--- src/rtl/uart_pkg.sv ---
// Shared UART definitions: parity encodings, transmitter states and frame helpers.
// The BREAK states exist only when UART_TX_CFG_BREAK_EN is defined.
package uart_pkg;

  localparam int unsigned DATA_W_MIN = 5;
  localparam int unsigned DATA_W_MAX = 9;
  localparam int unsigned FBITS_W    = 4;

  localparam logic [1:0] PAR_NONE = 2'b00;
  localparam logic [1:0] PAR_EVEN = 2'b01;
  localparam logic [1:0] PAR_ODD  = 2'b10;

  typedef enum logic [2:0] {
    ST_IDLE    = 3'd0,
    ST_START   = 3'd1,
    ST_DATA    = 3'd2,
    ST_PARITY  = 3'd3,
    ST_STOP    = 3'd4
`ifdef UART_TX_CFG_BREAK_EN
    ,
    ST_BREAK   = 3'd5,
    ST_BRK_GAP = 3'd6
`endif
  } tx_state_e;

  typedef struct packed {
    logic [1:0] parity_mode;
    logic       stop2;
  } tx_cfg_t;

  function automatic logic parity_en(input logic [1:0] mode);
    return (mode == PAR_EVEN) || (mode == PAR_ODD);
  endfunction

  // Bit periods in one frame: start + data + optional parity + stop bits.
  function automatic logic [FBITS_W-1:0] frame_bits(input int unsigned dw,
                                                    input logic [1:0]  mode,
                                                    input logic        stop2);
    return FBITS_W'(32'(1 + dw) + 32'(parity_en(mode)) + (stop2 ? 32'd2 : 32'd1));
  endfunction

endpackage

--- src/rtl/uart_tx_cfg_if.sv ---
// Producer-side valid/ready word handshake for the UART transmitter.
interface uart_tx_cfg_if #(parameter int unsigned DATA_W = 8);
  logic              in_valid;
  logic              in_ready;
  logic [DATA_W-1:0] in_data;

  modport master (output in_valid, output in_data, input in_ready);
  modport slave  (input in_valid, input in_data, output in_ready);
endinterface

--- src/rtl/uart_baud_tick.sv ---
// Loadable bit-period counter: tick_c marks the last clock of each period,
// tick_next_c predicts whether the following clock is a period's last one.
module uart_baud_tick #(
  parameter int unsigned CNT_W = 32
) (
  input  logic             clk,
  input  logic             rst_n,
  input  logic             load_i,
  input  logic             en_i,
  input  logic [CNT_W-1:0] limit_i,
  output logic             tick_c,
  output logic             tick_next_c
);

  logic [CNT_W-1:0] cnt_q, cnt_d;

  // Count 0..limit and restart; never runs past the limit, so no wrap.
  always_comb begin
    cnt_d = cnt_q;
    if (load_i) begin
      cnt_d = '0;
    end else if (en_i) begin
      cnt_d = (cnt_q >= limit_i) ? '0 : cnt_q + CNT_W'(1);
    end
  end

  assign tick_c      = en_i && (cnt_q >= limit_i);
  assign tick_next_c = (cnt_d >= limit_i);

  always_ff @(posedge clk or negedge rst_n) begin
    if (!rst_n) begin
      cnt_q <= '0;
    end else begin
      cnt_q <= cnt_d;
    end
  end

endmodule

--- src/rtl/uart_tx_cfg.sv ---
// Configurable UART transmitter: 5..9 data bits, none/even/odd parity, 1 or 2 stop bits.
// Optional line break generation is enabled with UART_TX_CFG_BREAK_EN.
module uart_tx_cfg
  import uart_pkg::*;
#(
  parameter int unsigned DATA_W = 8,
  parameter int unsigned CNT_W  = 32
) (
  input  logic              clk,
  input  logic              rst,
  uart_tx_cfg_if.slave      in_if,
  input  logic [CNT_W-1:0]  period,
  input  logic [1:0]        parity_mode,
  input  logic              stop2,
`ifdef UART_TX_CFG_BREAK_EN
  input  logic              send_break,
`endif
  output logic              tx,
  output logic              busy,
  output logic              done
);

  localparam int unsigned BIT_W = $clog2(DATA_W);

  if (DATA_W < DATA_W_MIN || DATA_W > DATA_W_MAX) begin : g_bad_data_w
    $error("uart_tx_cfg: DATA_W out of range");
  end

  tx_state_e         state_q, state_d;
  logic [BIT_W-1:0]  bit_q, bit_d;
  logic              stop_q, stop_d;
  logic [DATA_W-1:0] data_q, data_d;
  logic [CNT_W-1:0]  per_m1_q, per_m1_d, per_m1_in;
  tx_cfg_t           cfg_q, cfg_d;
  logic              tx_q, tx_d, busy_q, busy_d, done_q, done_d;
  logic              load, bt_en, tick, tick_next;
`ifdef UART_TX_CFG_BREAK_EN
  logic [FBITS_W-1:0] brk_q, brk_d, brk_len;
  logic               brk_full;
`endif

  assign per_m1_in = (period == '0) ? '0 : period - CNT_W'(1);
  assign bt_en     = (state_q != ST_IDLE);

  uart_baud_tick #(.CNT_W(CNT_W)) u_baud (
    .clk         (clk),
    .rst_n       (rst),
    .load_i      (load),
    .en_i        (bt_en),
    .limit_i     (per_m1_q),
    .tick_c      (tick),
    .tick_next_c (tick_next)
  );

`ifdef UART_TX_CFG_BREAK_EN
  assign brk_len  = frame_bits(DATA_W, cfg_q.parity_mode, cfg_q.stop2);
  assign brk_full = (brk_q == brk_len) || (tick && (brk_q == brk_len - FBITS_W'(1)));
`endif

  always_comb begin
    state_d  = state_q;
    bit_d    = bit_q;
    stop_d   = stop_q;
    data_d   = data_q;
    per_m1_d = per_m1_q;
    cfg_d    = cfg_q;
    load     = 1'b0;
`ifdef UART_TX_CFG_BREAK_EN
    brk_d    = brk_q;
`endif
    case (state_q)
      ST_IDLE: begin
`ifdef UART_TX_CFG_BREAK_EN
        if (send_break) begin
          state_d  = ST_BREAK;
          load     = 1'b1;
          brk_d    = '0;
          per_m1_d = per_m1_in;
          cfg_d    = '{parity_mode: parity_mode, stop2: stop2};
        end else
`endif
        if (in_if.in_valid) begin
          state_d  = ST_START;
          load     = 1'b1;
          data_d   = in_if.in_data;
          per_m1_d = per_m1_in;
          cfg_d    = '{parity_mode: parity_mode, stop2: stop2};
        end
      end
      ST_START: begin
        if (tick) begin
          state_d = ST_DATA;
          bit_d   = '0;
        end
      end
      ST_DATA: begin
        if (tick) begin
          if (bit_q == BIT_W'(DATA_W - 1)) begin
            state_d = parity_en(cfg_q.parity_mode) ? ST_PARITY : ST_STOP;
            stop_d  = 1'b0;
          end else begin
            bit_d = bit_q + BIT_W'(1);
          end
        end
      end
      ST_PARITY: begin
        if (tick) begin
          state_d = ST_STOP;
          stop_d  = 1'b0;
        end
      end
      ST_STOP: begin
        if (tick) begin
          if (stop_q == cfg_q.stop2) begin
            state_d = ST_IDLE;
          end else begin
            stop_d = 1'b1;
          end
        end
      end
`ifdef UART_TX_CFG_BREAK_EN
      ST_BREAK: begin
        if (tick && brk_q != brk_len) begin
          brk_d = brk_q + FBITS_W'(1);
        end
        if (brk_full && !send_break) begin
          state_d = ST_BRK_GAP;
          load    = 1'b1;
        end
      end
      ST_BRK_GAP: begin
        if (tick) begin
          state_d = ST_IDLE;
        end
      end
`endif
      default: state_d = ST_IDLE;
    endcase

    // Outputs are registered from the next state so tx tracks state with no skew.
    tx_d = 1'b1;
    case (state_d)
      ST_START:  tx_d = 1'b0;
      ST_DATA:   tx_d = data_d[bit_d];
      ST_PARITY: tx_d = (^data_d) ^ (cfg_d.parity_mode == PAR_ODD);
`ifdef UART_TX_CFG_BREAK_EN
      ST_BREAK:  tx_d = 1'b0;
`endif
      default:   tx_d = 1'b1;
    endcase
    busy_d = (state_d != ST_IDLE);
    done_d = (state_d == ST_STOP) && (stop_d == cfg_d.stop2) && tick_next;
  end

  always_ff @(posedge clk or negedge rst) begin
    if (!rst) begin
      state_q  <= ST_IDLE;
      bit_q    <= '0;
      stop_q   <= 1'b0;
      data_q   <= '0;
      per_m1_q <= '0;
      cfg_q    <= '0;
      tx_q     <= 1'b1;
      busy_q   <= 1'b0;
      done_q   <= 1'b0;
`ifdef UART_TX_CFG_BREAK_EN
      brk_q    <= '0;
`endif
    end else begin
      state_q  <= state_d;
      bit_q    <= bit_d;
      stop_q   <= stop_d;
      data_q   <= data_d;
      per_m1_q <= per_m1_d;
      cfg_q    <= cfg_d;
      tx_q     <= tx_d;
      busy_q   <= busy_d;
      done_q   <= done_d;
`ifdef UART_TX_CFG_BREAK_EN
      brk_q    <= brk_d;
`endif
    end
  end

  assign in_if.in_ready = (state_q == ST_IDLE);
  assign tx             = tx_q;
  assign busy           = busy_q;
  assign done           = done_q;

endmodule

--- src/flat_wrapper.sv ---
// flat-port wrapper written by rule: the top's interface ports become plain ports
module uart_tx_cfg_flat import uart_pkg::*;
#(
  parameter int unsigned DATA_W = 8,
  parameter int unsigned CNT_W  = 32
)
  (clk, rst, period, parity_mode, stop2, tx, busy, done, in_if_in_valid, in_if_in_data, in_if_in_ready);
  uart_tx_cfg_if #(.DATA_W(DATA_W)) in_if_i ();
  input  logic clk;
  input  logic rst;
  input  logic [CNT_W-1:0] period;
  input  logic [1:0] parity_mode;
  input  logic stop2;
  output logic tx;
  output logic busy;
  output logic done;
  input wire logic [$bits(in_if_i.in_valid)-1:0] in_if_in_valid;
  input wire logic [$bits(in_if_i.in_data)-1:0] in_if_in_data;
  output wire logic [$bits(in_if_i.in_ready)-1:0] in_if_in_ready;
  assign in_if_i.in_valid = in_if_in_valid;
  assign in_if_i.in_data = in_if_in_data;
  assign in_if_in_ready = in_if_i.in_ready;
  uart_tx_cfg #(.DATA_W(DATA_W), .CNT_W(CNT_W)) u_core (.clk(clk), .rst(rst), .in_if(in_if_i), .period(period), .parity_mode(parity_mode), .stop2(stop2), .tx(tx), .busy(busy), .done(done));
endmodule
--- config.mk ---
export PLATFORM = asap7
export DESIGN_NAME = uart_tx_cfg_flat
export DESIGN_NICKNAME = d
export VERILOG_FILES = /design/src/rtl/uart_pkg.sv /design/src/rtl/uart_tx_cfg_if.sv /design/src/rtl/uart_baud_tick.sv /design/src/rtl/uart_tx_cfg.sv /design/src/flat_wrapper.sv
export SDC_FILE = /design/constraint.sdc
export NUM_CORES = 1
export LEC_CHECK = 0
export ABC_AREA = 1
export BUFFER_PORTS_ARGS = -buffer_cell BUFx4_ASAP7_75t_R
export CORE_MARGIN = 1
export CORE_UTILIZATION = 55
export CORNER = TC
export CTS_BUF_LIST = BUFx8_ASAP7_75t_R
export DETAILED_ROUTE_END_ITERATION = 8
export PLACE_DENSITY_LB_ADDON = 0.25
export SLEW_MARGIN = 15
export SYNTH_ARGS = -nofsm -noshare
export SYNTH_HDL_FRONTEND = slang
export SYNTH_SLANG_ARGS = --single-unit
--- constraint.sdc ---
# times in ps, capacitances in fF
create_clock -name clk -period 600 [get_ports clk]
set_input_delay 120 -clock clk [delete_from_list [all_inputs] [get_ports clk]]
set_output_delay 120 -clock clk [all_outputs]
set_load 5 [all_outputs]
--- asap7_excerpts/config.mk ---
# From asap7/config.mk (excerpt)
# The design's config.mk overrides what is set with ?=.
export DONT_USE_CELLS          = *x1p*_ASAP7* *xp*_ASAP7*
export DONT_USE_CELLS          += SDF* ICG*
export IO_PLACER_H             ?= M4
export IO_PLACER_V             ?= M5
export MIN_ROUTING_LAYER       ?= M2
export MIN_CLK_ROUTING_LAYER   ?= M4
export MAX_ROUTING_LAYER       ?= M7
--- asap7_excerpts/tech.lef ---
# From asap7/lef/asap7_tech_1x_201209.lef (excerpt)
LAYER M1
  TYPE ROUTING ;
  DIRECTION VERTICAL ;
  PITCH 0.036 ;
  WIDTH 0.018 ;
END M1
LAYER M2
  TYPE ROUTING ;
  DIRECTION HORIZONTAL ;
  WIDTH 0.018 ;
  PITCH 0.045 0.036 ;
END M2
LAYER M3
  TYPE ROUTING ;
  DIRECTION VERTICAL ;
  PITCH 0.036 ;
  WIDTH 0.018 ;
END M3
LAYER M4
  TYPE ROUTING ;
  DIRECTION HORIZONTAL ;
  PITCH 0.048 ;
  WIDTH 0.024 ;
END M4
LAYER M5
  TYPE ROUTING ;
  DIRECTION VERTICAL ;
  PITCH 0.048 ;
  WIDTH 0.024 ;
END M5
LAYER M6
  TYPE ROUTING ;
  DIRECTION HORIZONTAL ;
  PITCH 0.064 ;
  WIDTH 0.032 ;
END M6
LAYER M7
  TYPE ROUTING ;
  DIRECTION VERTICAL ;
  PITCH 0.064 ;
  WIDTH 0.032 ;
  TYPE ROUTING ;
  DIRECTION VERTICAL ;
END M7
# From asap7/lef/asap7sc7p5t_28_R_1x_220121a.lef (excerpt)
SITE asap7sc7p5t
  CLASS CORE ;
  SIZE 0.054 BY 0.270 ;
END asap7sc7p5t
--- asap7_excerpts/setRC.tcl ---
# From asap7/setRC.tcl (excerpt)
# Resistance in kohm and capacitance in fF, per um of wire. Final timing uses extracted values instead.
set_layer_rc -layer M2 -resistance 4.62311E-02 -capacitance 1.84542E-01
set_layer_rc -layer M3 -resistance 3.63251E-02 -capacitance 1.53955E-01
set_layer_rc -layer M4 -resistance 2.03083E-02 -capacitance 1.89434E-01
set_layer_rc -layer M5 -resistance 1.93005E-02 -capacitance 1.71593E-01
set_layer_rc -layer M6 -resistance 1.18619E-02 -capacitance 1.76146E-01
set_layer_rc -layer M7 -resistance 1.25311E-02 -capacitance 1.47030E-01
set_wire_rc -signal -resistance 3.23151E-02 -capacitance 1.73323E-01
set_wire_rc -clock -resistance 5.13971E-02 -capacitance 1.44549E-01
--- asap7_excerpts/cells.lib ---
/* An excerpt, not the whole library; the values are those that the flow read. Cells: for some kinds
   of gate, the type with the most instances after synthesis of the first run. It also covers part
   of the worst setup path after synthesis of the first run. Delay tables are given for some arcs of
   that path, cut to the rows and columns near its slews and loads. The other tables are samples,
   cut to their first index points. All files have the units and conditions of the first. Everything
   else is left out. */
/* asap7/lib/NLDM/asap7sc7p5t_INVBUF_RVT_TT_nldm_220122.lib.gz */
library (asap7sc7p5t_INVBUF_RVT_TT_nldm_211120) {
  delay_model : table_lookup;
  capacitive_load_unit (1,ff);
  leakage_power_unit : "1pW";
  time_unit : "1ps";
  voltage_unit : "1V";
  input_threshold_pct_fall : 50;
  input_threshold_pct_rise : 50;
  nom_temperature : 25;
  nom_voltage : 0.7;
  output_threshold_pct_fall : 50;
  output_threshold_pct_rise : 50;
  slew_lower_threshold_pct_fall : 10;
  slew_lower_threshold_pct_rise : 10;
  slew_upper_threshold_pct_fall : 90;
  slew_upper_threshold_pct_rise : 90;
  operating_conditions (PVT_0P7V_25C) {
    process : 1;
    temperature : 25;
    voltage : 0.7;
  }
  lu_table_template (delay_template_7x7_x1) {
    variable_1 : input_net_transition;
    variable_2 : total_output_net_capacitance;
  }
  cell (BUFx6f_ASAP7_75t_R) {
    area : 0.1458;
    pin (Y) {
      direction : output;
      function : "A";
      max_capacitance : 184.32;
      timing () {
        related_pin : "A";
        timing_sense : positive_unate;
        timing_type : combinational;
        cell_fall (delay_template_7x7_x1) {
          index_1 ("20, 40, 80");
          index_2 ("2.88, 5.76, 11.52");
          values ( \
            "21.2604, 23.4789, 27.2467", \
            "27.2737, 29.6023, 33.501", \
            "35.5785, 38.1133, 42.1747" \
          );
        }
      }
    }
    pin (A) {
      direction : input;
      capacitance : 1.20287;
    }
  }
  cell (INVx1_ASAP7_75t_R) {
    area : 0.04374;
    leakage_power () {
      value : 51.1588;
    }
    pin (Y) {
      direction : output;
      function : "!A";
      max_capacitance : 46.08;
    }
    pin (A) {
      direction : input;
      capacitance : 0.619928;
    }
  }
}
/* asap7/lib/NLDM/asap7sc7p5t_OA_RVT_TT_nldm_211120.lib.gz */
library (asap7sc7p5t_OA_RVT_TT_nldm_211120) {
  lu_table_template (delay_template_7x7_x1) {
    variable_1 : input_net_transition;
    variable_2 : total_output_net_capacitance;
  }
  cell (OAI21x1_ASAP7_75t_R) {
    area : 0.11664;
    pin (Y) {
      direction : output;
      function : "(!A1 * !A2) + (!B)";
      max_capacitance : 46.08;
      timing () {
        related_pin : "A2";
        timing_sense : negative_unate;
        timing_type : combinational;
        cell_fall (delay_template_7x7_x1) {
          index_1 ("20, 40");
          index_2 ("2.88, 5.76, 11.52");
          values ( \
            "17.8524, 26.0543, 42.4635", \
            "21.9755, 30.9006, 47.2554" \
          );
        }
      }
    }
    pin (A1) {
      direction : input;
      capacitance : 1.1124;
    }
    pin (A2) {
      direction : input;
      capacitance : 0.952497;
    }
    pin (B) {
      direction : input;
      capacitance : 1.25069;
    }
  }
}
/* asap7/lib/NLDM/asap7sc7p5t_SIMPLE_RVT_TT_nldm_211120.lib.gz */
library (asap7sc7p5t_SIMPLE_RVT_TT_nldm_211120) {
  lu_table_template (delay_template_7x7_x1) {
    variable_1 : input_net_transition;
    variable_2 : total_output_net_capacitance;
  }
  power_lut_template (power_template_7x7_x1) {
    variable_1 : input_transition_time;
    variable_2 : total_output_net_capacitance;
  }
  cell (NAND2x1_ASAP7_75t_R) {
    area : 0.08748;
    leakage_power () {
      value : 91.2355;
    }
    pin (Y) {
      direction : output;
      function : "(!A) + (!B)";
      max_capacitance : 46.08;
      internal_power () {
        related_pin : "B";
        rise_power (power_template_7x7_x1) {
          index_1 ("5, 10");
          index_2 ("0.72, 1.44, 2.88");
          values ( \
            "0.193895, 0.201608, 0.207855", \
            "0.186267, 0.19231, 0.1993" \
          );
        }
      }
    }
    pin (A) {
      direction : input;
      capacitance : 0.990183;
    }
    pin (B) {
      direction : input;
      capacitance : 0.990331;
    }
  }
  cell (NAND3x1_ASAP7_75t_R) {
    area : 0.16038;
    pin (Y) {
      direction : output;
      function : "(!A) + (!B) + (!C)";
      max_capacitance : 46.08;
      timing () {
        related_pin : "A";
        timing_sense : negative_unate;
        timing_type : combinational;
        cell_rise (delay_template_7x7_x1) {
          index_1 ("20, 40");
          index_2 ("0.72, 1.44, 2.88, 5.76");
          values ( \
            "14.7133, 18.0417, 23.9237, 35.6687", \
            "19.5648, 24.0707, 31.2752, 42.906" \
          );
        }
      }
    }
    pin (A) {
      direction : input;
      capacitance : 1.29358;
    }
    pin (B) {
      direction : input;
      capacitance : 1.26033;
    }
    pin (C) {
      direction : input;
      capacitance : 1.208;
    }
  }
  cell (NAND3x2_ASAP7_75t_R) {
    area : 0.2916;
    pin (Y) {
      direction : output;
      function : "(!A) + (!B) + (!C)";
      max_capacitance : 92.16;
      timing () {
        related_pin : "A";
        timing_sense : negative_unate;
        timing_type : combinational;
        cell_rise (delay_template_7x7_x1) {
          index_1 ("20, 40, 80, 160");
          index_2 ("1.44, 2.88, 5.76");
          values ( \
            "15.0663, 18.3944, 24.4955", \
            "19.9792, 24.3837, 31.6093", \
            "27.0679, 33.1407, 42.8769", \
            "37.7032, 45.8685, 59.0778" \
          );
        }
      }
    }
    pin (A) {
      direction : input;
      capacitance : 2.64384;
    }
    pin (B) {
      direction : input;
      capacitance : 2.58437;
    }
    pin (C) {
      direction : input;
      capacitance : 2.38467;
    }
  }
  cell (NOR2x1_ASAP7_75t_R) {
    area : 0.08748;
    leakage_power () {
      value : 82.0628;
    }
    pin (Y) {
      direction : output;
      function : "(!A * !B)";
      max_capacitance : 46.08;
      timing () {
        related_pin : "A";
        timing_sense : negative_unate;
        timing_type : combinational;
        cell_fall (delay_template_7x7_x1) {
          index_1 ("5, 10");
          index_2 ("1.44, 2.88");
          values ( \
            "11.2902, 16.0554", \
            "12.9493, 17.715" \
          );
        }
      }
      internal_power () {
        related_pin : "B";
        rise_power (power_template_7x7_x1) {
          index_1 ("5, 10, 20");
          index_2 ("0.72, 1.44, 2.88");
          values ( \
            "0.228081, 0.232551, 0.235763", \
            "0.22085, 0.227728, 0.229636", \
            "0.215885, 0.21955, 0.223622" \
          );
        }
      }
    }
    pin (A) {
      direction : input;
      capacitance : 1.00136;
    }
    pin (B) {
      direction : input;
      capacitance : 1.01718;
    }
  }
  cell (NOR3x1_ASAP7_75t_R) {
    area : 0.16038;
    pin (Y) {
      direction : output;
      function : "(!A * !B * !C)";
      max_capacitance : 46.08;
      timing () {
        related_pin : "A";
        timing_sense : negative_unate;
        timing_type : combinational;
        cell_fall (delay_template_7x7_x1) {
          index_1 ("10, 20, 40");
          index_2 ("2.88, 5.76");
          values ( \
            "17.6523, 27.2404", \
            "21.1043, 30.5789", \
            "27.5127, 37.5618" \
          );
        }
      }
    }
    pin (A) {
      direction : input;
      capacitance : 1.31584;
    }
    pin (B) {
      direction : input;
      capacitance : 1.27821;
    }
    pin (C) {
      direction : input;
      capacitance : 1.2352;
    }
  }
  cell (NOR3x2_ASAP7_75t_R) {
    area : 0.2916;
    pin (Y) {
      direction : output;
      function : "(!A * !B * !C)";
      max_capacitance : 92.16;
      timing () {
        related_pin : "A";
        timing_sense : negative_unate;
        timing_type : combinational;
        cell_fall (delay_template_7x7_x1) {
          index_1 ("20, 40, 80");
          index_2 ("1.44, 2.88, 5.76");
          values ( \
            "13.3679, 16.4312, 21.3697", \
            "17.2915, 21.3755, 27.9257", \
            "22.9171, 28.3242, 36.9405" \
          );
        }
      }
    }
    pin (A) {
      direction : input;
      capacitance : 2.66285;
    }
    pin (B) {
      direction : input;
      capacitance : 2.60414;
    }
    pin (C) {
      direction : input;
      capacitance : 2.40228;
    }
  }
}
The excerpt's cells in the synthesized netlist of the first run.
Cells by type: INVx1 (count 137, total area 5.992 um^2); NOR2x1 (count 111, total area 9.710 um^2); NAND2x1 (count 90, total area 7.873 um^2); OAI21x1 (count 66, total area 7.698 um^2); NAND3x1 (count 9, total area 1.443 um^2); NOR3x1 (count 4, total area 0.642 um^2); BUFx6f (count 4, total area 0.583 um^2); NAND3x2 (count 3, total area 0.875 um^2); NOR3x2 (count 3, total area 0.875 um^2); types not in the excerpt (28) (count 426, total area 70.028 um^2); total (count 853, total area 105.720 um^2).

Cell delays on the worst setup path before layout of the first run. Ideal clock, no wire load.

Kind: input -> register. Input arrival: 120.0 ps.

Arcs: NOR2x1 (timing arc A to Y, transitions rise to fall, slew at the input 0.0 ps, fanout 3, load 2.76 fF, arc delay 14.0 ps); NAND3x1 (timing arc A to Y, transitions fall to rise, slew at the input 23.7 ps, fanout 4, load 4.53 fF, arc delay 32.0 ps); NOR3x2 (timing arc A to Y, transitions rise to fall, slew at the input 52.6 ps, fanout 4, load 5.56 fF, arc delay 30.2 ps); NAND3x2 (timing arc A to Y, transitions fall to rise, slew at the input 32.0 ps, fanout 3, load 4.05 fF, arc delay 24.7 ps); NOR3x2 (timing arc A to Y, transitions rise to fall, slew at the input 31.6 ps, fanout 4, load 4.21 fF, arc delay 22.0 ps); NAND3x1 (timing arc A to Y, transitions fall to rise, slew at the input 24.7 ps, fanout 3, load 2.70 fF, arc delay 24.9 ps); NOR3x1 (timing arc A to Y, transitions rise to fall, slew at the input 36.4 ps, fanout 4, load 5.11 fF, arc delay 34.1 ps); NAND3x2 (timing arc A to Y, transitions fall to rise, slew at the input 44.6 ps, fanout 4, load 5.00 fF, arc delay 30.9 ps); NOR3x2 (timing arc A to Y, transitions rise to fall, slew at the input 36.1 ps, fanout 4, load 5.11 fF, arc delay 25.3 ps); NAND3x2 (timing arc A to Y, transitions fall to rise, slew at the input 30.0 ps, fanout 4, load 3.19 fF, arc delay 22.1 ps); NOR3x1 (timing arc A to Y, transitions rise to fall, slew at the input 28.4 ps, fanout 4, load 4.21 fF, arc delay 28.3 ps); NAND3x1 (timing arc A to Y, transitions fall to rise, slew at the input 38.5 ps, fanout 3, load 2.46 fF, arc delay 28.7 ps); OAI21x1 (timing arc A2 to Y, transitions rise to fall, slew at the input 34.3 ps, fanout 3, load 3.61 fF, arc delay 23.0 ps); BUFx6f (timing arc A to Y, transitions fall to fall, slew at the input 32.2 ps, fanout 10, load 9.52 fF, arc delay 29.7 ps); OAI21x1 (timing arc A2 to Y, transitions fall to rise, slew at the input 16.1 ps, fanout 1, load 0.56 fF, arc delay 12.5 ps).

Arrival time: 502.4 ps. Required time: 574.9 ps. Setup slack: 72.5 ps.

==> flow_summary_export.csv, run 1 <==
group,metric,value,unit
sta,timing.final.crit_share,90.9,%
routing,dr.pass1.iters,3,
cts,clk_pin_slew,17,ps
yosys,avgSynthCellArea,0.124,um^2
yosys,synthTopCellsByArea,"DFFASRHQNx1, XOR2x2, NOR2x1",
sta,finalSetupViolations,0,
floorplanning,start_util,55.5,%
worst_setup_path,worstRegToRegCells,20,
power_and_ir_drop,power_density,2240,nW/um^2
cts,clock_path_buffers,2,
hold_path,min_from,"u_core.per_m1_q[1]",
power_and_ir_drop,finalPower,0.264,mW
yosys,synthesis.area,106,um^2
power_and_ir_drop,p_switching,0.0759,mW
worst_setup_path,cp_num_buf_inv,2,
grt,grt_use_total,9.19,%
hold_path,hold_depth,2,
power_and_ir_drop,ir_drop,1030,uV
power_and_ir_drop,combinationalPowerShare,10.3,%
floorplanning,die_y,15.9,um
placed_design,dp_slack,-0.628,ps
yosys,synth_top_area_share,30.5,%
floorplanning,core_area,190,um^2
sta,fin_setup_tns,0,ps
worst_setup_path,critPathLaunchType,"primary input",
final_layout,drive_gt1_share,23.5,%
sta,final.setup.worst_slack,54.5,ps
cts,cts_setup_buffers,0,
placed_design,dp.final_hpwl,1.38,mm
power_and_ir_drop,p_sw_share,28.7,%
worst_setup_path,crit_path_end_kind,"register",
yosys,synth.most_common_cell,"INVx1",
yosys,yosys-top-cells-count,"INVx1, NOR2x1, NAND2x1",
final_layout,diodes,0,
yosys,yosys.area.top_type,"DFFASRHQNx1",
yosys,async_reset_ff_share,100,%
run_status,status,"complete, no violations",
hold_path,hp-class,"reg -> reg",
routing,finalWirelength,1.78,mm
cts,numCtsBuffers,9,
routing,route.detailed.drc,0,
sta,rsz0062_at_grt,"false",
routing,vias,7145,
worst_setup_path,r2r-end,"u_core.done",
worst_setup_path,crit_start,"period[0]",
yosys,synth_cell_types,37,
cts,clock_sinks,85,
sta,worstMarginPinSlew,213,ps
hold_path,min_delay_worst_endpoint,"u_core.per_m1_q[1]",
worst_setup_path,critPathArrivalTime,579,ps
sta,final_hold_viol_count,0,
worst_setup_path,crit_path_cell_trace,"BUFx4, NOR2x1, NAND3x1, NOR3x2, NAND3x2, NOR3x2, NAND3x1, NOR3x1, NAND3x2, NOR3x2, NAND3x2, NOR3x1, NAND3x1, OAI21x1, BUFx3, OAI21x1",
worst_setup_path,r2r_setup_slack,67,ps
yosys,synth_seq_cells,85,
floorplanning,die_w,15.9,um
routing,wire_per_inst,1.63,um
sta,slew_viol_final,0,
final_layout,synthToLayoutAreaGrowth,11.7,%
job,cap_violations,0,
sta,slew_headroom,33.4,%
worst_setup_path,slowest_stage,"BUFx3",
power_and_ir_drop,leakage,107,nW
grt,grt_overflow,0,
placed_design,routabilityCongestion,0.562,
worst_setup_path,rr_startpoint,"u_core.per_m1_q[31]",
grt,grt_pass1_vias,6739,
placed_design,place.port_buffers,49,
sta,skew,4.10,ps
grt,grt_pass1_wl,3.02,mm
cts,cts_tree,"done",
worst_setup_path,crit_type,"in -> reg",
cts,root_buffer,"BUFx8",
cts,h-tree-depth,3,
cts,hold_buffers,0,
routing,viasPerCell,6.57,
worst_setup_path,path_max_fanout,20,
power_and_ir_drop,p_int,0.188,mW
routing,drt_iter0_markers,91,
floorplanning,rows,51,
floorplanning,dieArea,252,um^2
yosys,syn-instance-count,853,
floorplanning,num_io_pins,50,
sta,period_needed,546,ps
cts,cts-resized-gates,0,
yosys,ys_seq_area_share,30.5,%
worst_setup_path,worst_path_dominant_cell_family,"simple AND/OR/NAND/NOR gates",
final_layout,nNetsFinal,1029,
cts,clk_latency,55,ps
power_and_ir_drop,power_frac_seq,46.5,%
yosys,ys.flop_type,"DFFASRHQNx1",
grt,grt_max_degree,86,
sta,fmax,1830,MHz
power_and_ir_drop,p_clk_share,43.2,%
worst_setup_path,cp.required,633,ps
routing,ant_nets,0,
yosys,synth_warnings,1,
worst_setup_path,slowest_delay,40,ps
==> power groups by stage <==
stage / Combinational, mW / Sequential, mW / Clock (mW)
2_1_floorplan: 0.0137 / 0.126 / 0
3_3_place_gp: 0.0272 / 0.126 / 0
4_1_cts: 0.0273 / 0.123 / 0.115
6_report: 0.0273 / 0.123 / 0.114
3_5_place_dp: 0.0273 / 0.126 / 0
5_1_grt: 0.0289 / 0.123 / 0.121
==> sequential cells by signal, summed over array words and instances (netlist names) <==
signal / count
u_core.cfg_q: 3
u_core.state_q: 3
u_core.per_m1_q: 32
u_core.done: 1
u_core.stop_q: 1
u_core.bit_q: 3
u_core.tx: 1
u_core.u_baud.cnt_q: 32
u_core.data_q: 8
u_core.busy: 1
==> metrics by stage <==
| step | util, % | instances | instance area (um^2) | hold slack [ps] |
|---|---|---|---|---|
| finish | 62.1 | 1088 | 118 | 68.6 |
| global route | 62.1 | 1088 | 118 | 73.0 |
| CTS | 62.1 | 1088 | 118 | 68.2 |
| detailed placement | 61.1 | 1074 | 116 | 68.4 |
| global placement | 61.1 | 1074 | 116 | 68.8 |
| floorplan | - | 937 | 109 | 66.7 |
==> layout make-up <==
| class | instances | area [um^2] |
|---|---|---|
| clock buffers | 9 | 1.57 |
| clock inverters | 5 | 0.350 |
| fillers | 1091 | 72.2 |
| inverters | 140 | 6.20 |
| multi-input cells | 601 | 65.1 |
| flip-flops and latches | 85 | 32.2 |
| well taps | 102 | 2.97 |
| tie cells | 85 | 3.72 |
| repair buffers | 61 | 6.05 |
==> kinds of logic (layout without fill, tap and decap cells) <==
kind of cell	Yosys count	count (layout)	synth area share, %
flip-flops	85	85	30.5
other	1	85	0.0414
AO/OA/AOI/OAI	204	204	20.3
buffers and inverters	166	215	7.94
XOR/XNOR	77	77	11.7
adder cells (fa/ha/maj)	15	15	1.86
AND/OR/NAND/NOR	305	305	27.7
==> cells in the final DEF, fill, tap and decap left out, types with 3 or more instances in the layout <==
cell type    instances
INVx1              137
NOR2x1             111
NAND3x1              9
OA211x2              3
OR4x1                3
MAJx2               15
NAND2x1             90
INVx2                3
OR2x2                4
NOR3x1               4
NOR3x2               3
OA21x2              14
BUFx4               49
AOI22x1              4
NAND3x2              3
BUFx8                9
TIEHIx1             85
AND3x1              36
INVx3                4
AOI21x1             31
BUFx3               12
AO21x1              81
XOR2x2              61
AND2x2              30
AND5x1               3
OAI21x1             66
DFFASRHQNx1         85
XNOR2x2             16
NOR2x2               4
==> worst min-delay path, stage by stage (launching register included) <==
cell and delay (ps):
DFFASRHQNx1 56, AO21x1 19, OAI21x1 8
==> worst max-delay path by stage <==
stage	slack, ps	end	cells after the start
final	54	u_core.per_m1_q[9]	16
after global routing	28	u_core.per_m1_q[9]	16
after CTS	62	u_core.per_m1_q[9]	16
after detailed placement	-0.6	u_core.per_m1_q[9]	16
after global placement	5	u_core.per_m1_q[8]	16
after floorplan	72	u_core.per_m1_q[13]	15
==> layer usage <==
| metal | part of all wire [%] | vias up | GRT usage, % | routed length [um] |
|---|---|---|---|---|
| M2 | 39 | 3960 | 21.7 | 696 |
| M3 | 51 | 260 | 19.0 | 909 |
| M5 | 3.1 | 0 | 2.55 | 55 |
| M7 | 0 | - | 0 | 0 |
| M1 | - | 2872 | - | - |
| M4 | 6.4 | 53 | 1.46 | 114 |
| M6 | 0 | 0 | 0 | 0 |
Power figures use the tool's default switching activity.
==> run 2, diff against run 1 <==
--- a/config.mk
+++ b/config.mk
@@ -12,6 +12,7 @@
 export CORNER = TC
 export CTS_BUF_LIST = BUFx8_ASAP7_75t_R
 export DETAILED_ROUTE_END_ITERATION = 8
+export MAX_ROUTING_LAYER = M5
 export PLACE_DENSITY_LB_ADDON = 0.25
 export SLEW_MARGIN = 15
 export SYNTH_ARGS = -nofsm -noshare
==> constraint.sdc (replaced) <==
# times in ps, capacitances in fF
create_clock -name clk -period 563 [get_ports clk]
set_input_delay 112.6 -clock clk [delete_from_list [all_inputs] [get_ports clk]]
set_output_delay 112.6 -clock clk [all_outputs]
set_load 5 [all_outputs]
==> run 2 against run 1 <==
Clock power increased by 18%. Non-clock buffer count is 4 higher. Die area is the same. Hold slack worse by 0.62 ps. Combinational power rose by 7.3%. Wire length is 2.4% higher. Via count is 0.69% lower. Cell count rose by 0.55%. Sequential power increased by 7%. Final area rose by 1.0%. Flip-flop and latch count unchanged. Core utilization increased by 0.62 points.
==> flow_summary_export.csv, run 2 (synthesis gave the netlist of run 1 again) <==
group,metric,value,unit
run_status,status,"complete, no violations",
routing,drt_iter0_markers,103,
cts,clock_path_buffers,2,
cts,clk_pin_slew,18,ps
routing,wl_m4,96,um
worst_setup_path,cp.required,612,ps
placed_design,dp.final_hpwl,1.42,mm
grt,grt_pass1_wl,3.06,mm
floorplanning,rows,51,
floorplanning,die_w,15.9,um
placed_design,placed_cells,1078,
power_and_ir_drop,ir_drop,1220,uV
worst_setup_path,critPathLaunchType,"register",
floorplanning,num_io_pins,50,
routing,wire_per_inst,1.66,um
sta,slew_headroom,31.0,%
sta,finalSetupViolations,0,
final_layout,n_fill_cell,1084,
placed_design,place.port_buffers,49,
final_layout,final_common_cell,"INVx1",
sta,final_hold_viol_count,0,
final_layout,drive_gt1_share,24.0,%
hold_path,hp-class,"reg -> reg",
sta,slew_viol_final,0,
floorplanning,die_y,15.9,um
sta,fin_setup_tns,0,ps
routing,viasPerCell,6.49,
routing,m3_length,952,um
routing,route.detailed.drc,0,
floorplanning,dieArea,252,um^2
final_layout,fin_area,119,um^2
cts,h-tree-depth,3,
floorplanning,core_area,190,um^2
grt,grt_max_degree,86,
worst_setup_path,crit_type,"reg -> reg",
sta,rsz0062_at_grt,"false",
cts,clock_sinks,85,
routing,vias,7096,
final_layout,most-common-layout-cells,"INVx1, NOR2x1, NAND2x1",
placed_design,routabilityCongestion,0.622,
routing,dr.pass1.iters,4,
sta,period_needed,527,ps
worst_setup_path,crit_path_end_kind,"register",
final_layout,diodes,0,
final_layout,fin_cells,1094,
grt,grt_pass1_vias,6760,
worst_setup_path,critPathArrivalTime,576,ps
cts,numCtsBuffers,9,
routing,ant_nets,0,
sta,worstMarginPinSlew,221,ps
sta,skew,3.58,ps
cts,clk_latency,55,ps
sta,timing.final.crit_share,93.7,%
job,cap_violations,0,
cts,cts_tree,"done",
final_layout,nNetsFinal,1033,
final_layout,synthToLayoutAreaGrowth,12.9,%
sta,fmax,1900,MHz
final_layout,biggestRegsByFlops,"u_core.per_m1_q (32), u_core.u_baud.cnt_q (32), u_core.data_q (8)",
grt,grt_use_total,12.2,%
routing,finalWirelength,1.82,mm
routing,wl_m2,716,um
floorplanning,start_util,55.5,%
worst_setup_path,path_max_fanout,7,
cts,root_buffer,"BUFx8",
cts,cts-resized-gates,0,
grt,grt_overflow,0,
cts,cts_setup_buffers,0,
placed_design,dpl_cell_area,117,um^2
power_and_ir_drop,finalPower,0.295,mW
power_and_ir_drop,leakage,108,nW
power_and_ir_drop,power_density,2480,nW/um^2
cts,hold_buffers,0,
==> run 2: cell count changes in the layout (fill, tap and decap cells not counted), sizes merged <==
cell     previous run  this run
CKINVDC             0         2
INV               145       144
BUF                70        75
==> run 2: power breakdown <==
part	internal, mW	switching [mW]
Clock	0.0658	0.0697
Sequential	0.131	0
Combinational	0.0122	0.0169
==> run 2: area by class of cell <==
| type | instances | area (um^2) | area share, % |
|---|---|---|---|
| clock inverters | 6 | 0.948 | 0.794 |
| well taps | 102 | 2.97 | 2.49 |
| flip-flops and latches | 85 | 32.2 | 27.0 |
| repair buffers | 65 | 6.46 | 5.41 |
| inverters | 140 | 6.20 | 5.19 |
| multi-input cells | 601 | 65.1 | 54.5 |
| clock buffers | 10 | 1.75 | 1.47 |
| tie cells | 85 | 3.72 | 3.12 |
==> run 2: routing by layer <==
metal  share of wire [%]  GRT usage, %  vias up
M4                   5.3          1.36       53
M1                     -             -     2882
M3                    52          20.1      269
M2                    39          21.4     3892
M6                     0             -        0
M5                   2.8          2.53        0
M7                     0             -        -
==> run 2: metrics by stage <==
step	setup WS (ps)	hold slack, ps	util (%)
global route	13.4	70.2	62.7
floorplan	42.9	66.7	-
finish	35.6	68.0	62.7
CTS	38.4	68.4	62.7
detailed placement	-10.5	68.7	61.3
global placement	-4.62	68.6	61.3
==> run 2: final timing paths <==
path	from	to	slack, ps	depth (start not counted)
max	u_core.per_m1_q[31]	u_core.done	36	21
min	u_core.per_m1_q[1]	u_core.per_m1_q[1]	68	2
max reg2reg	u_core.per_m1_q[31]	u_core.done	36	21
min reg2reg	u_core.per_m1_q[1]	u_core.per_m1_q[1]	68	2
max in group asynchronous	rst	u_core.tx	377	1
min in group asynchronous	rst	u_core.u_baud.cnt_q[31]	92	1
==> run 2: critical path, cell delays in order, from the launching register on <==
cell,delay (ps)
DFFASRHQNx1,74
INVx4,22
NOR2x1,14
NOR2x1,16
AND3x1,31
AND3x2,34
NAND2x1,14
INVx1,12
NAND2x1,16
INVx1,15
AOI21x1,26
OAI21x1,44
BUFx3,42
NOR2x1,24
NOR2x1,20
NOR2x1,17
NAND2x1,17
NOR2x1,19
NAND2x1,18
NOR2x1,17
OAI21x1,11
AOI21x1,10
==> run 3, diff against run 2 <==
==> constraint.sdc (replaced) <==
# times in ps, capacitances in fF
create_clock -name clk -period 425 [get_ports clk]
set_input_delay 85 -clock clk [delete_from_list [all_inputs] [get_ports clk]]
set_output_delay 85 -clock clk [all_outputs]
set_load 5 [all_outputs]
==> run 3 against run 2 <==
The run now ends with negative setup slack unresolved. Cell count is 17% higher. Maximum frequency grew 16%. Die area is the same. Flip-flop and latch count stayed put. Largest cell class unchanged. Largest power group unchanged.
==> flow_summary_export.csv, run 3 (synthesis gave the netlist of run 1 again) <==
group,metric,value,unit
worst_setup_path,critPathArrivalTime,492,ps
cts,cts_tree,"done",
routing,route.detailed.drc,0,
routing,wire_per_inst,1.57,um
power_and_ir_drop,power_frac_seq,44.4,%
job,cap_violations,0,
grt,grt_pass1_wl,3.34,mm
sta,finalSetupViolations,3,
cts,clk_latency,56,ps
worst_setup_path,worstRegToRegCells,20,
sta,final_hold_viol_count,0,
grt,grt_pass1_vias,7455,
final_layout,nNetsFinal,1220,
floorplanning,start_util,55.5,%
sta,whs,44.9,ps
routing,viasPerCell,6.19,
final_layout,drive_gt1_share,37.7,%
grt,grt_max_degree,55,
placed_design,dp.final_hpwl,1.60,mm
cts,clock_path_buffers,2,
power_and_ir_drop,p_sw_share,30.3,%
final_layout,diodes,0,
cts,numCtsBuffers,9,
final_layout,biggestRegsByFlops,"u_core.per_m1_q (32), u_core.u_baud.cnt_q (32), u_core.data_q (8)",
power_and_ir_drop,leakage,151,nW
worst_setup_path,critPathLaunchType,"register",
routing,m3_length,1.03,mm
routing,finalWirelength,2.01,mm
routing,wl_m2,749,um
floorplanning,num_io_pins,50,
cts,h-tree-depth,3,
sta,skew,3.83,ps
sta,slew_headroom,47.9,%
worst_setup_path,r2r_setup_slack,-29,ps
worst_setup_path,crit_path_end_kind,"register",
sta,timing.final.crit_share,107,%
run_status,violations,"negative setup slack",
placed_design,routabilityCongestion,0.654,
power_and_ir_drop,combinationalPowerShare,10.8,%
worst_setup_path,cp.required,463,ps
worst_setup_path,rr_startpoint,"u_core.per_m1_q[31]",
floorplanning,rows,51,
sta,rsz0062_at_grt,"true",
power_and_ir_drop,p_int,0.271,mW
sta,worstMarginPinSlew,167,ps
power_and_ir_drop,p_clk_share,44.7,%
worst_setup_path,path_max_fanout,14,
final_layout,synthToLayoutAreaGrowth,30.2,%
cts,root_buffer,"BUFx8",
power_and_ir_drop,ir_drop,2170,uV
run_status,status,"finished, violations left",
cts,clock_sinks,85,
grt,grt_use_total,13.4,%
sta,period_needed,454,ps
floorplanning,core_area,190,um^2
worst_setup_path,crit_type,"reg -> reg",
hold_path,hp-class,"in -> async",
routing,ant_nets,0,
sta,final.setup.worst_slack,-29.2,ps
floorplanning,die_w,15.9,um
power_and_ir_drop,power_density,2830,nW/um^2
routing,wl_m4,181,um
sta,fin_setup_tns,-45.8,ps
floorplanning,dieArea,252,um^2
placed_design,place.port_buffers,49,
routing,drt_iter0_markers,159,
routing,dr.pass1.iters,4,
power_and_ir_drop,p_switching,0.118,mW
sta,slew_viol_final,0,
cts,clk_pin_slew,18,ps
routing,vias,7926,
floorplanning,die_y,15.9,um
grt,grt_overflow,0,
worst_setup_path,r2r-end,"u_core.done",
final_layout,most-common-layout-cells,"BUFx3, INVx1, NOR2x1",
sta,fmax,2200,MHz
cts,hold_buffers,0,
final_layout,final_common_cell,"BUFx3",
-- run 3: worst max-delay path, stage by stage, from the launching register on --
cell and delay [ps]:
DFFASRHQNx1 72, INVx4 15, NOR2x1 12, NOR2x1 16
AND3x1 31, AND3x4 31, NAND2x2 12, INVx2 9
NAND2x1 11, BUFx3 19, OAI21x1 16, AOI21x1 16
BUFx6f 26, AND2x2 28, XOR2x2 36, NAND2x1 10
NOR2x1 15, INVx1 12, OAI21x1 15, AOI21x1 14
AOI21x1 13
-- run 3: per-stage QoR --
stage	setup slack [ps]	total power [mW]	instance area, um^2	instances	util [%]
after global placement	-55.8	0.220	133	1250	70.0
after global routing	-45.2	0.401	138	1281	72.3
final	-29.2	0.389	138	1281	72.3
after CTS	-26.6	0.392	137	1274	71.8
after floorplan	-58.9	0.198	110	937	-
after detailed placement	-60.3	0.220	133	1250	70.0
-- run 3: final cells by class --
class	instances	area (um^2)
tie	85	3.72
fill	1028	52.7
timing repair buffer	251	23.7
multi-input combinational	602	66.6
clock inverter	7	0.612
tap	102	2.97
clock buffer	9	1.57
sequential	85	32.2
inverter	140	6.24
-- run 3: how the worst max path moves through the flow --
| stage | start | end | slack [ps] |
|---|---|---|---|
| after CTS | u_core.per_m1_q[31] | u_core.done | -27 |
| final | u_core.per_m1_q[31] | u_core.done | -29 |
| after detailed placement | period[0] | u_core.per_m1_q[20] | -60 |
| after global routing | u_core.per_m1_q[31] | u_core.done | -45 |
| after floorplan | period[0] | u_core.per_m1_q[28] | -59 |
| after global placement | period[0] | u_core.per_m1_q[15] | -56 |
-- run 3: per-layer routing --
| metal | up-vias | global-route usage [%] | share of wire (%) |
|---|---|---|---|
| M1 | 3252 | - | - |
| M2 | 4271 | 24.4 | 37 |
| M3 | 361 | 21.5 | 51 |
| M4 | 42 | 1.84 | 9.0 |
| M5 | 0 | 2.34 | 2.2 |
| M6 | 0 | - | 0 |
| M7 | - | - | 0 |
-- run 3: repair_timing --
item	CTS	global route
pin swaps	17	16
endpoints found under the setup margin	3	33
setup buffers	7	5
gates cloned	1	2
resized for setup	11	11
-- run 3: power by group through the flow --
stage	Combinational [mW]	Clock [mW]	Sequential [mW]
final	0.0421	0.174	0.173
after CTS	0.0420	0.177	0.173
after detailed placement	0.0419	0	0.178
after global placement	0.0417	0	0.178
after global routing	0.0444	0.184	0.173
after floorplan	0.0201	0	0.178
